## config.mk

```make
export PLATFORM = ihp-sg13g2
export DESIGN_NAME = sdiv_seq_ctrl
export DESIGN_NICKNAME = d
export VERILOG_FILES = /design/src/rtl/sdiv_seq_ctrl.sv
export SDC_FILE = /design/constraint.sdc
export NUM_CORES = 1
export LEC_CHECK = 0
export BUFFER_PORTS_ARGS = -buffer_cell sg13g2_buf_4
export CAP_MARGIN = 10
export CORE_ASPECT_RATIO = 0.6
export CORE_MARGIN = 25
export CORE_UTILIZATION = 65
export CTS_BUF_LIST = sg13g2_buf_8
export CTS_CLUSTER_SIZE = 5
export DETAILED_ROUTE_END_ITERATION = 8
export GPL_ROUTABILITY_DRIVEN = 0
export PLACE_DENSITY = 0.87
export SETUP_SLACK_MARGIN = 0.4
export SYNTH_ARGS = -nofsm -noshare
export SYNTH_HDL_FRONTEND = slang
export SYNTH_SLANG_ARGS = --single-unit
```

## constraint.sdc

```tcl
create_clock -name clk -period 6.5 [get_ports clk]
set_input_delay 0.325 -clock clk [delete_from_list [all_inputs] [get_ports clk]]
set_output_delay 0.325 -clock clk [all_outputs]
set_load 0.05 [all_outputs]
```

## src/rtl/sdiv_seq_ctrl.sv

```systemverilog
// Multicycle 32-bit signed divider: one non-restoring iteration per clock behind a start/done handshake.
// Optional SDIV_EARLY_EXIT_EN: short-circuit when |dividend| < |divisor|.
`timescale 1ns/1ps
module sdiv_seq_ctrl (
   input  logic        clk,
   input  logic        rst_n,
   input  logic        start,
   input  logic [31:0] dividend,
   input  logic [31:0] divisor,
   output logic        busy,
   output logic        done,
   output logic [31:0] quotient,
   output logic [31:0] remainder,
   output logic        div_by_zero
);

   localparam int DATA_W = 32;

   typedef enum logic [2:0] {IDLE, LOAD, ITER, FIX, SIGN, DONE} state_t;

   function automatic logic [DATA_W-1:0] f_neg(input logic [DATA_W-1:0] v);
      return ~v + DATA_W'(1);
   endfunction

   function automatic logic [DATA_W-1:0] f_abs(input logic signed [DATA_W-1:0] v);
      return v[DATA_W-1] ? f_neg(v) : v;
   endfunction

   state_t                     state_q, state_d;
   logic        [DATA_W-1:0]   dvd_q, dvd_d;
   logic        [DATA_W-1:0]   dvs_q, dvs_d;
   logic                       sq_q, sq_d;
   logic                       sr_q, sr_d;
   logic signed [DATA_W:0]     p_q, p_d;
   logic        [DATA_W-1:0]   q_q, q_d;
   logic        [DATA_W-1:0]   m_q, m_d;
   logic        [4:0]          cnt_q, cnt_d;
   logic        [DATA_W-1:0]   quo_q, quo_d;
   logic        [DATA_W-1:0]   rem_q, rem_d;
   logic                       dbz_q, dbz_d;

   logic        [DATA_W-1:0]   mag_dvd, mag_dvs;
   logic signed [DATA_W:0]     d_ext, p_sh, p_step;

   assign mag_dvd = f_abs(dvd_q);
   assign mag_dvs = f_abs(dvs_q);
   assign d_ext   = $signed({1'b0, m_q});
   // Non-restoring step: the sign of P before the shift picks add or subtract.
   assign p_sh    = $signed({p_q[DATA_W-1:0], q_q[DATA_W-1]});
   assign p_step  = p_q[DATA_W] ? (p_sh + d_ext) : (p_sh - d_ext);

   always_ff @(posedge clk or negedge rst_n) begin
      if (!rst_n) begin
         state_q <= IDLE;
         dvd_q   <= '0;
         dvs_q   <= '0;
         sq_q    <= 1'b0;
         sr_q    <= 1'b0;
         p_q     <= '0;
         q_q     <= '0;
         m_q     <= '0;
         cnt_q   <= '0;
         quo_q   <= '0;
         rem_q   <= '0;
         dbz_q   <= 1'b0;
      end else begin
         state_q <= state_d;
         dvd_q   <= dvd_d;
         dvs_q   <= dvs_d;
         sq_q    <= sq_d;
         sr_q    <= sr_d;
         p_q     <= p_d;
         q_q     <= q_d;
         m_q     <= m_d;
         cnt_q   <= cnt_d;
         quo_q   <= quo_d;
         rem_q   <= rem_d;
         dbz_q   <= dbz_d;
      end
   end

   always_comb begin
      state_d = state_q;
      dvd_d   = dvd_q;
      dvs_d   = dvs_q;
      sq_d    = sq_q;
      sr_d    = sr_q;
      p_d     = p_q;
      q_d     = q_q;
      m_d     = m_q;
      cnt_d   = cnt_q;
      quo_d   = quo_q;
      rem_d   = rem_q;
      dbz_d   = dbz_q;
      unique case (state_q)
         IDLE: begin
            if (start) begin
               dvd_d   = dividend;
               dvs_d   = divisor;
               sq_d    = dividend[DATA_W-1] ^ divisor[DATA_W-1];
               sr_d    = dividend[DATA_W-1];
               dbz_d   = 1'b0;
               state_d = LOAD;
            end
         end
         LOAD: begin
            m_d = mag_dvs;
            // Short paths preload Q/P so SIGN rebuilds remainder = dividend unchanged.
            if (dvs_q == '0) begin
               q_d     = '1;
               sq_d    = 1'b0;
               p_d     = $signed({1'b0, mag_dvd});
               dbz_d   = 1'b1;
               state_d = SIGN;
            end
`ifdef SDIV_EARLY_EXIT_EN
            else if (mag_dvd < mag_dvs) begin
               q_d     = '0;
               sq_d    = 1'b0;
               p_d     = $signed({1'b0, mag_dvd});
               state_d = SIGN;
            end
`endif
            else begin
               q_d     = mag_dvd;
               p_d     = '0;
               cnt_d   = '0;
               state_d = ITER;
            end
         end
         ITER: begin
            p_d   = p_step;
            q_d   = {q_q[DATA_W-2:0], ~p_step[DATA_W]};
            cnt_d = cnt_q + 5'd1;
            if (cnt_q == 5'd31) state_d = FIX;
         end
         FIX: begin
            if (p_q[DATA_W]) p_d = p_q + d_ext;
            state_d = SIGN;
         end
         SIGN: begin
            quo_d   = sq_q ? f_neg(q_q) : q_q;
            rem_d   = sr_q ? f_neg(p_q[DATA_W-1:0]) : p_q[DATA_W-1:0];
            state_d = DONE;
         end
         DONE: begin
            state_d = IDLE;
         end
         default: state_d = IDLE;
      endcase
   end

   assign busy        = (state_q != IDLE);
   assign done        = (state_q == DONE);
   assign quotient    = quo_q;
   assign remainder   = rem_q;
   assign div_by_zero = dbz_q;

endmodule

```

==> results.sh, run 1 <==
export IMPL_worst_pin_slew_ns=0.520
export IMPL_final_antenna_net_count=0
export IMPL_first_pass_iters=5
export IMPL_coreArea_um2=45300
export IMPL_ctsResizeCount=0
export IMPL_max_stage_delay_ns=0.47
export IMPL_min_period_over_period_pct=65.4
export IMPL_seqPwrFrac_pct=38.7
export IMPL_max_cap_viol_count=0
export IMPL_p_switching_mw=3.47
export IMPL_fmaxAchievable_ghz=0.235
export IMPL_num_antenna_cells=0
export IMPL_synth_avg_cell_area_um2=14.3
export IMPL_drtIter0Drc=1015
export IMPL_critPathLaunch="m_q[2]"
export IMPL_synth_top_area_cell="dfrbpq_1"
export IMPL_yosys_top_cells_area="dfrbpq_1 38%, xnor2_1 8.8%, o21ai_1 7.3%, buf_1 5.1%, nand2_1 4.9%"
export IMPL_drv_fanout=0
export IMPL_ir_drop_mv=5.77
export IMPL_timing_rr_end="q_q[0]"
export IMPL_synth_seq_cells=235
export IMPL_rr_worst_depth=19
export IMPL_antenna_found_initial=0
export IMPL_drive_gt1_share_pct=9.24
export IMPL_io_pins=134
export IMPL_power_density_nw_per_um2=262
export IMPL_min_period_ns=4.25
export IMPL_timing_rr_start="m_q[2]"
export IMPL_setup_violations_final=0
export IMPL_via_count=15600
export IMPL_cts_setup_buffers=0
export IMPL_postCtsHoldBufs=0
export IMPL_wire_per_inst_um=30.3
export IMPL_grt_max_degree=9
export IMPL_combPwrFrac_pct=48.9
export IMPL_avgViaCountPerCell=6.87
export IMPL_crit_end="q_q[0]"
export IMPL_path_class="register to register"
export IMPL_clock_path_buffers=3
export IMPL_synth_top_area_share_pct=37.8
export IMPL_worst_path_stages=19
export IMPL_nets=2341
export IMPL_required_ns=6.68
export IMPL_cts_tree="built"
export IMPL_die_w_um=329
export IMPL_port_buffers=133
export IMPL_nFillCells=1968
export IMPL_p_leak_nw=997
export IMPL_ys_warn_count=1
export IMPL_path_delay_family="simple AND/OR/NAND/NOR gates"
export IMPL_rsz0062_at_grt="false"
export IMPL_power_internal_mw=5.22
export IMPL_fp_dieArea_um2=71700
export IMPL_cp_end_kind="register"
export IMPL_cp_max_fo=8
export IMPL_postRouteWirelength_um=68800
export IMPL_cp_cell_sequence="nor4_1 -> buf_1 -> nand4_1 -> a221oi_1 -> xor2_1 -> nor3_1 -> and2_1 -> nand3b_1 -> o21ai_1 -> a21oi_1 -> nor2b_1 -> a221oi_1 -> or3_1 -> a221oi_1 -> nor4_2 -> a21oi_1 -> o21ai_1 -> xnor2_1 -> a21o_1"
export IMPL_status="finished clean"
export IMPL_cp_arrival_ns=4.43
export IMPL_grt_usage_pct=12.3
export IMPL_synth_flop_cell="dfrbpq_1"
export IMPL_die_h_um=218
export IMPL_ys_seq_area_share_pct=37.8
export IMPL_finalMaxSlewViolations=0
export IMPL_path_clk_slew_ns=0.03
export IMPL_root_buffer="buf_8"
export IMPL_initial_core_util_pct=67.2
export IMPL_cp_start_kind="register"
export IMPL_grt_ovfl_total=0
export IMPL_syn_nets=2200
export IMPL_dp_hpwl_um=54700
export IMPL_grt_pass1_wl_um=106000
export IMPL_path_buf_inv=1
export IMPL_htree_num_levels=3
export IMPL_clock_latency_ns=0.30
export IMPL_cts_made_buffers=56
export IMPL_synth_distinct_cells=36
export IMPL_taps=0
export IMPL_finClkSkew_ns=0.0209
export IMPL_area_growth_pct=8.80
export IMPL_relSlewSlack_pct=79.3
export IMPL_clkPwrFrac_pct=12.4
export IMPL_synthesis_area_um2=30400
export IMPL_first_global_vias=15500
export IMPL_hold_viol_final=0
export IMPL_hold_path_class="input pin to register"
export IMPL_cp_slowest_cell="nand4_1"
export IMPL_post_route_drc_count=0
export IMPL_synth_cells=2133
export IMPL_placementRows=43
export IMPL_p_sw_share_pct=39.9
export IMPL_hold_ws_ns=0.216
export IMPL_reg2reg_slack_ns=2.25
export IMPL_finalSetupTns_ns=0
export IMPL_path_common_cell="a221oi_1"
export IMPL_numClockSinks=235
## worst min path at each step
| stage | cells after the start | endpoint | slack [ns] | startpoint |
|---|---|---|---|---|
| finish | 2 | dvs_q[29] | 0.22 | divisor[29] |
| global placement | 2 | remainder[23] | 0.28 | remainder[23] |
| global route | 2 | dvs_q[16] | 0.18 | divisor[16] |
| floorplan | 2 | q_q[4] | 0.27 | q_q[3] |
| detailed placement | 2 | remainder[21] | 0.28 | remainder[21] |
| CTS | 2 | dvs_q[6] | 0.19 | divisor[6] |
## flip-flops by register name, indices dropped and copies added (netlist names)
signal and cells:
dvd_q 32, m_q 32, remainder 32, quotient 32
div_by_zero 1, state_q 3, sq_q 1, dvs_q 32
q_q 32, p_q 33, cnt_q 5
## worst reg2reg max path: stages, from the launching register on
cell      delay (ns)
dfrbpq_1        0.24
nor4_1          0.32
buf_1           0.25
nand4_1         0.47
a221oi_1        0.43
xor2_1          0.20
nor3_1          0.18
and2_1          0.15
nand3b_1        0.09
o21ai_1         0.21
a21oi_1         0.08
nor2b_1         0.26
a221oi_1        0.18
or3_1           0.25
a221oi_1        0.17
nor4_2          0.13
a21oi_1         0.14
o21ai_1         0.11
xnor2_1         0.15
a21o_1          0.14
## synthesized netlist by cell type (18+ instances only)
master      n
o21ai_1   245
dfrbpq_1  235
buf_1     216
nand2_1   205
xnor2_1   185
nor2_1    168
a21oi_1   141
inv_1      93
mux2_1     74
xor2_1     72
a221oi_1   57
nor3_1     52
nand2b_1   49
nand3_1    41
a21o_1     36
a22oi_1    31
nor2b_1    31
and2_1     29
or2_1      24
buf_2      23
nand4_1    18
## cell families (layout without fill, tap and decap cells)
group           Yosys count  in the layout  synth area share [%]
mux                      74             74                  4.41
compound gates          511            511                  16.9
xor+xnor                257            257                  12.3
buf+inv                 352            492                  8.60
simple gates            704            704                  20.1
flops                   235            235                  37.8
## per-layer routing
layer / track usage [%] / wire (µm) / up-vias / share of wire [%]
Metal4: 0.461 / 4640 / 48 / 6.7
Metal5: 0.402 / 788 / - / 1.1
Metal1: - / - / 7622 / -
Metal3: 21.1 / 32100 / 827 / 47
Metal2: 27.7 / 31200 / 7125 / 45
## final cells by class
type,instances,area [µm²],area share [%]
inverters,93,506,1.53
flip-flops and latches,235,11500,34.8
repair buffers,342,3450,10.4
clock buffers,57,1340,4.06
multi-input cells,1546,16300,49.3
## power by group through the flow
stage                     Sequential [mW]  Clock, mW  Combinational (mW)
after floorplan                      3.32          0                3.06
after global placement               3.33          0                3.99
after detailed placement             3.36          0                4.14
after CTS                            3.35       1.07                4.18
after global routing                 3.41       1.13                4.59
final                                3.36       1.08                4.25
## placed cells by master (no fill, tap or decap)
| master | Yosys | final |
|---|---|---|
| nor2_2 | 6 | 6 |
| buf_1 | 216 | 209 |
| dfrbpq_1 | 235 | 235 |
| o21ai_1 | 245 | 245 |
| inv_1 | 93 | 93 |
| a221oi_1 | 57 | 57 |
| buf_4 | 15 | 133 |
| mux2_1 | 74 | 74 |
| nand3_1 | 41 | 41 |
| nand4_1 | 18 | 18 |
| or4_1 | 10 | 10 |
| nor2_1 | 168 | 168 |
| xor2_1 | 72 | 72 |
| nand2b_2 | 2 | 2 |
| nor4_2 | 7 | 7 |
| nand2b_1 | 49 | 49 |
| nor2b_2 | 2 | 2 |
| nor2b_1 | 31 | 31 |
| or2_1 | 24 | 24 |
| or3_1 | 17 | 17 |
| nor3_2 | 1 | 1 |
| and2_1 | 29 | 29 |
| xnor2_1 | 185 | 185 |
| nand2_1 | 205 | 205 |
| a21oi_1 | 141 | 141 |
| and4_1 | 1 | 1 |
| and3_1 | 12 | 12 |
| a21oi_2 | 1 | 1 |
| a21o_1 | 36 | 36 |
| nand2_2 | 1 | 1 |
| nand3b_1 | 11 | 11 |
| nor3_1 | 52 | 52 |
| nor4_1 | 17 | 17 |
| buf_8 | 5 | 57 |
| a22oi_1 | 31 | 31 |
## through the flow
| step | std cells | power, mW | utilization, % | area (µm²) | setup slack (ns) |
|---|---|---|---|---|---|
| floorplan | 2133 | 6.38 | - | 30400 | 3.52 |
| global placement | 2216 | 7.32 | 70.1 | 31800 | 2.68 |
| detailed placement | 2216 | 7.50 | 70.1 | 31800 | 2.35 |
| CTS | 2273 | 8.60 | 73.1 | 33100 | 2.33 |
| global route | 2273 | 9.13 | 73.1 | 33100 | 1.93 |
| finish | 2273 | 8.69 | 73.1 | 33100 | 2.25 |
Note: power is estimated with default switching activity, not from simulation.
==> run 2, diff against run 1 <==
--- a/config.mk
+++ b/config.mk
@@ -9,12 +9,12 @@
 export CAP_MARGIN = 10
 export CORE_ASPECT_RATIO = 0.6
 export CORE_MARGIN = 25
-export CORE_UTILIZATION = 65
+export CORE_UTILIZATION = 63
 export CTS_BUF_LIST = sg13g2_buf_8
 export CTS_CLUSTER_SIZE = 5
 export DETAILED_ROUTE_END_ITERATION = 8
 export GPL_ROUTABILITY_DRIVEN = 0
-export PLACE_DENSITY = 0.87
+export PLACE_DENSITY = 0.84
 export SETUP_SLACK_MARGIN = 0.4
 export SYNTH_ARGS = -nofsm -noshare
 export SYNTH_HDL_FRONTEND = slang
==> constraint.sdc (replaced) <==
create_clock -name clk -period 4 [get_ports clk]
set_input_delay 0.2 -clock clk [delete_from_list [all_inputs] [get_ports clk]]
set_output_delay 0.2 -clock clk [all_outputs]
set_load 0.05 [all_outputs]
==> results.sh, run 2 (same netlist as run 1, synthesis figures left out) <==
export IMPL_multiInputGateArea_um2=16400
export IMPL_p_leak_nw=1070
export IMPL_drv_fanout=0
export IMPL_nets=2389
export IMPL_fmaxAchievable_ghz=0.294
export IMPL_drive_gt1_share_pct=10.3
export IMPL_initial_core_util_pct=64.6
export IMPL_path_class="register to register"
export IMPL_hold_path_class="input pin to register"
export IMPL_wire_per_inst_um=29.5
export IMPL_io_pins=134
export IMPL_port_buffers=133
export IMPL_min_period_over_period_pct=85.1
export IMPL_die_w_um=334
export IMPL_relSlewSlack_pct=79.2
export IMPL_grt_usage_pct=11.9
export IMPL_final_common_cell="o21ai_1"
export IMPL_min_period_ns=3.40
export IMPL_clock_latency_ns=0.31
export IMPL_finalSetupTns_ns=0
export IMPL_finClkSkew_ns=0.0156
export IMPL_dp_hpwl_um=54700
export IMPL_power_density_nw_per_um2=422
export IMPL_clock_path_buffers=3
export IMPL_ff_latch_area_um2=11500
export IMPL_cp_max_fo=7
export IMPL_status="finished clean"
export IMPL_htree_num_levels=3
export IMPL_largest_reg_flops=33
export IMPL_placementRows=44
export IMPL_rsz0062_at_grt="true"
export IMPL_num_antenna_cells=0
export IMPL_path_clk_slew_ns=0.03
export IMPL_post_route_drc_count=0
export IMPL_cp_start_kind="register"
export IMPL_antenna_found_initial=0
export IMPL_worst_pin_slew_ns=0.522
export IMPL_postCtsHoldBufs=0
export IMPL_setup_violations_final=0
export IMPL_first_pass_iters=5
export IMPL_place_ws_ns=0.202
export IMPL_grt_pass1_wl_um=105000
export IMPL_coreArea_um2=47100
export IMPL_regMostFlops="p_q"
export IMPL_hold_ws_ns=0.0912
export IMPL_cts_tree="built"
export IMPL_hold_viol_final=0
export IMPL_via_count=15400
export IMPL_numClockSinks=235
export IMPL_final_setup_worst_slack_ns=0.597
export IMPL_required_ns=4.18
export IMPL_cp_end_kind="register"
export IMPL_final_antenna_net_count=0
export IMPL_first_global_vias=15400
export IMPL_cp_arrival_ns=3.58
export IMPL_instances_no_fill=2321
export IMPL_die_h_um=220
export IMPL_avgViaCountPerCell=6.65
export IMPL_finalMaxSlewViolations=0
export IMPL_drtIter0Drc=1057
export IMPL_max_cap_viol_count=0
export IMPL_final_cell_mix="245 x o21ai_1, 241 x buf_1, 232 x dfrbpq_1"
export IMPL_root_buffer="buf_8"
export IMPL_ir_drop_mv=7.32
export IMPL_grt_max_degree=9
export IMPL_cts_made_buffers=56
export IMPL_grt_ovfl_total=0
export IMPL_area_growth_pct=10.4
export IMPL_nFillCells=2182
export IMPL_place_inst=2225
export IMPL_fp_dieArea_um2=73500
export IMPL_taps=0
export IMPL_postRouteWirelength_um=68600
==> run 2: layout make-up <==
cell class	count	share of cell area, %
Multi-Input combinational cell	1546	48.8
Sequential cell	235	34.3
Timing Repair Buffer	390	11.4
Clock buffer	57	4.00
Inverter	93	1.51
==> run 2: worst paths after layout <==
| check | start | endpoint | slack, ns | cells after the start |
|---|---|---|---|---|
| hold / removal | dividend[25] | dvd_q[25] | 0.09 | 2 |
| setup / recovery | m_q[8] | q_q[0] | 0.60 | 19 |
| max in group asynchronous | rst_n | remainder[16] | 2.68 | 6 |
| hold reg to reg | quotient[5] | quotient[5] | 0.28 | 2 |
| min in group asynchronous | rst_n | q_q[31] | 0.10 | 1 |
| setup reg to reg | m_q[8] | q_q[0] | 0.60 | 19 |
==> run 2: what timing repair did <==
| item | 4_1_cts | 5_1_grt |
|---|---|---|
| pin swaps | 4 | 21 |
| setup endpoints to repair | 25 | 70 |
| gates resized for setup | 1 | 24 |
| setup buffers | 6 | 33 |
==> run 2: through the flow <==
stage / cell area [µm²] / util (%) / total power [mW]
2_1_floorplan: 30400 / - / 10.4
3_3_place_gp: 31900 / 67.6 / 11.9
3_5_place_dp: 31900 / 67.6 / 12.2
4_1_cts: 33200 / 70.6 / 14.0
5_1_grt: 33600 / 71.4 / 14.9
6_report: 33600 / 71.4 / 14.2
==> run 2: worst max-delay path: stages (launching register included) <==
cell	delay, ns
dfrbpq_1	0.25
nor4_2	0.26
nand4_1	0.24
buf_2	0.19
nor2_2	0.11
a21oi_1	0.14
mux2_1	0.15
or4_1	0.18
o21ai_1	0.21
nand4_1	0.16
a21oi_1	0.10
nor2b_1	0.08
a221oi_1	0.17
or3_1	0.17
a221oi_1	0.06
nor4_2	0.24
a21oi_1	0.16
o21ai_1	0.15
xnor2_1	0.14
a21o_1	0.13
==> run 2: routing by layer <==
| layer | global-route usage [%] | routed length (µm) | vias to the layer above | share of wire [%] |
|---|---|---|---|---|
| Metal2 | 26.5 | 31400 | 7119 | 46 |
| Metal5 | 0.0601 | 121 | - | 0.18 |
| Metal4 | 0.339 | 3450 | 10 | 5.0 |
| Metal1 | - | - | 7710 | - |
| Metal3 | 21.1 | 33600 | 604 | 49 |
==> run 2: where the power goes <==
| part | total, mW | switching, mW | internal, mW |
|---|---|---|---|
| registers | 5.47 | 0.780 | 4.69 |
| clock network | 1.75 | 0.702 | 1.04 |
| logic | 6.97 | 4.17 | 2.79 |
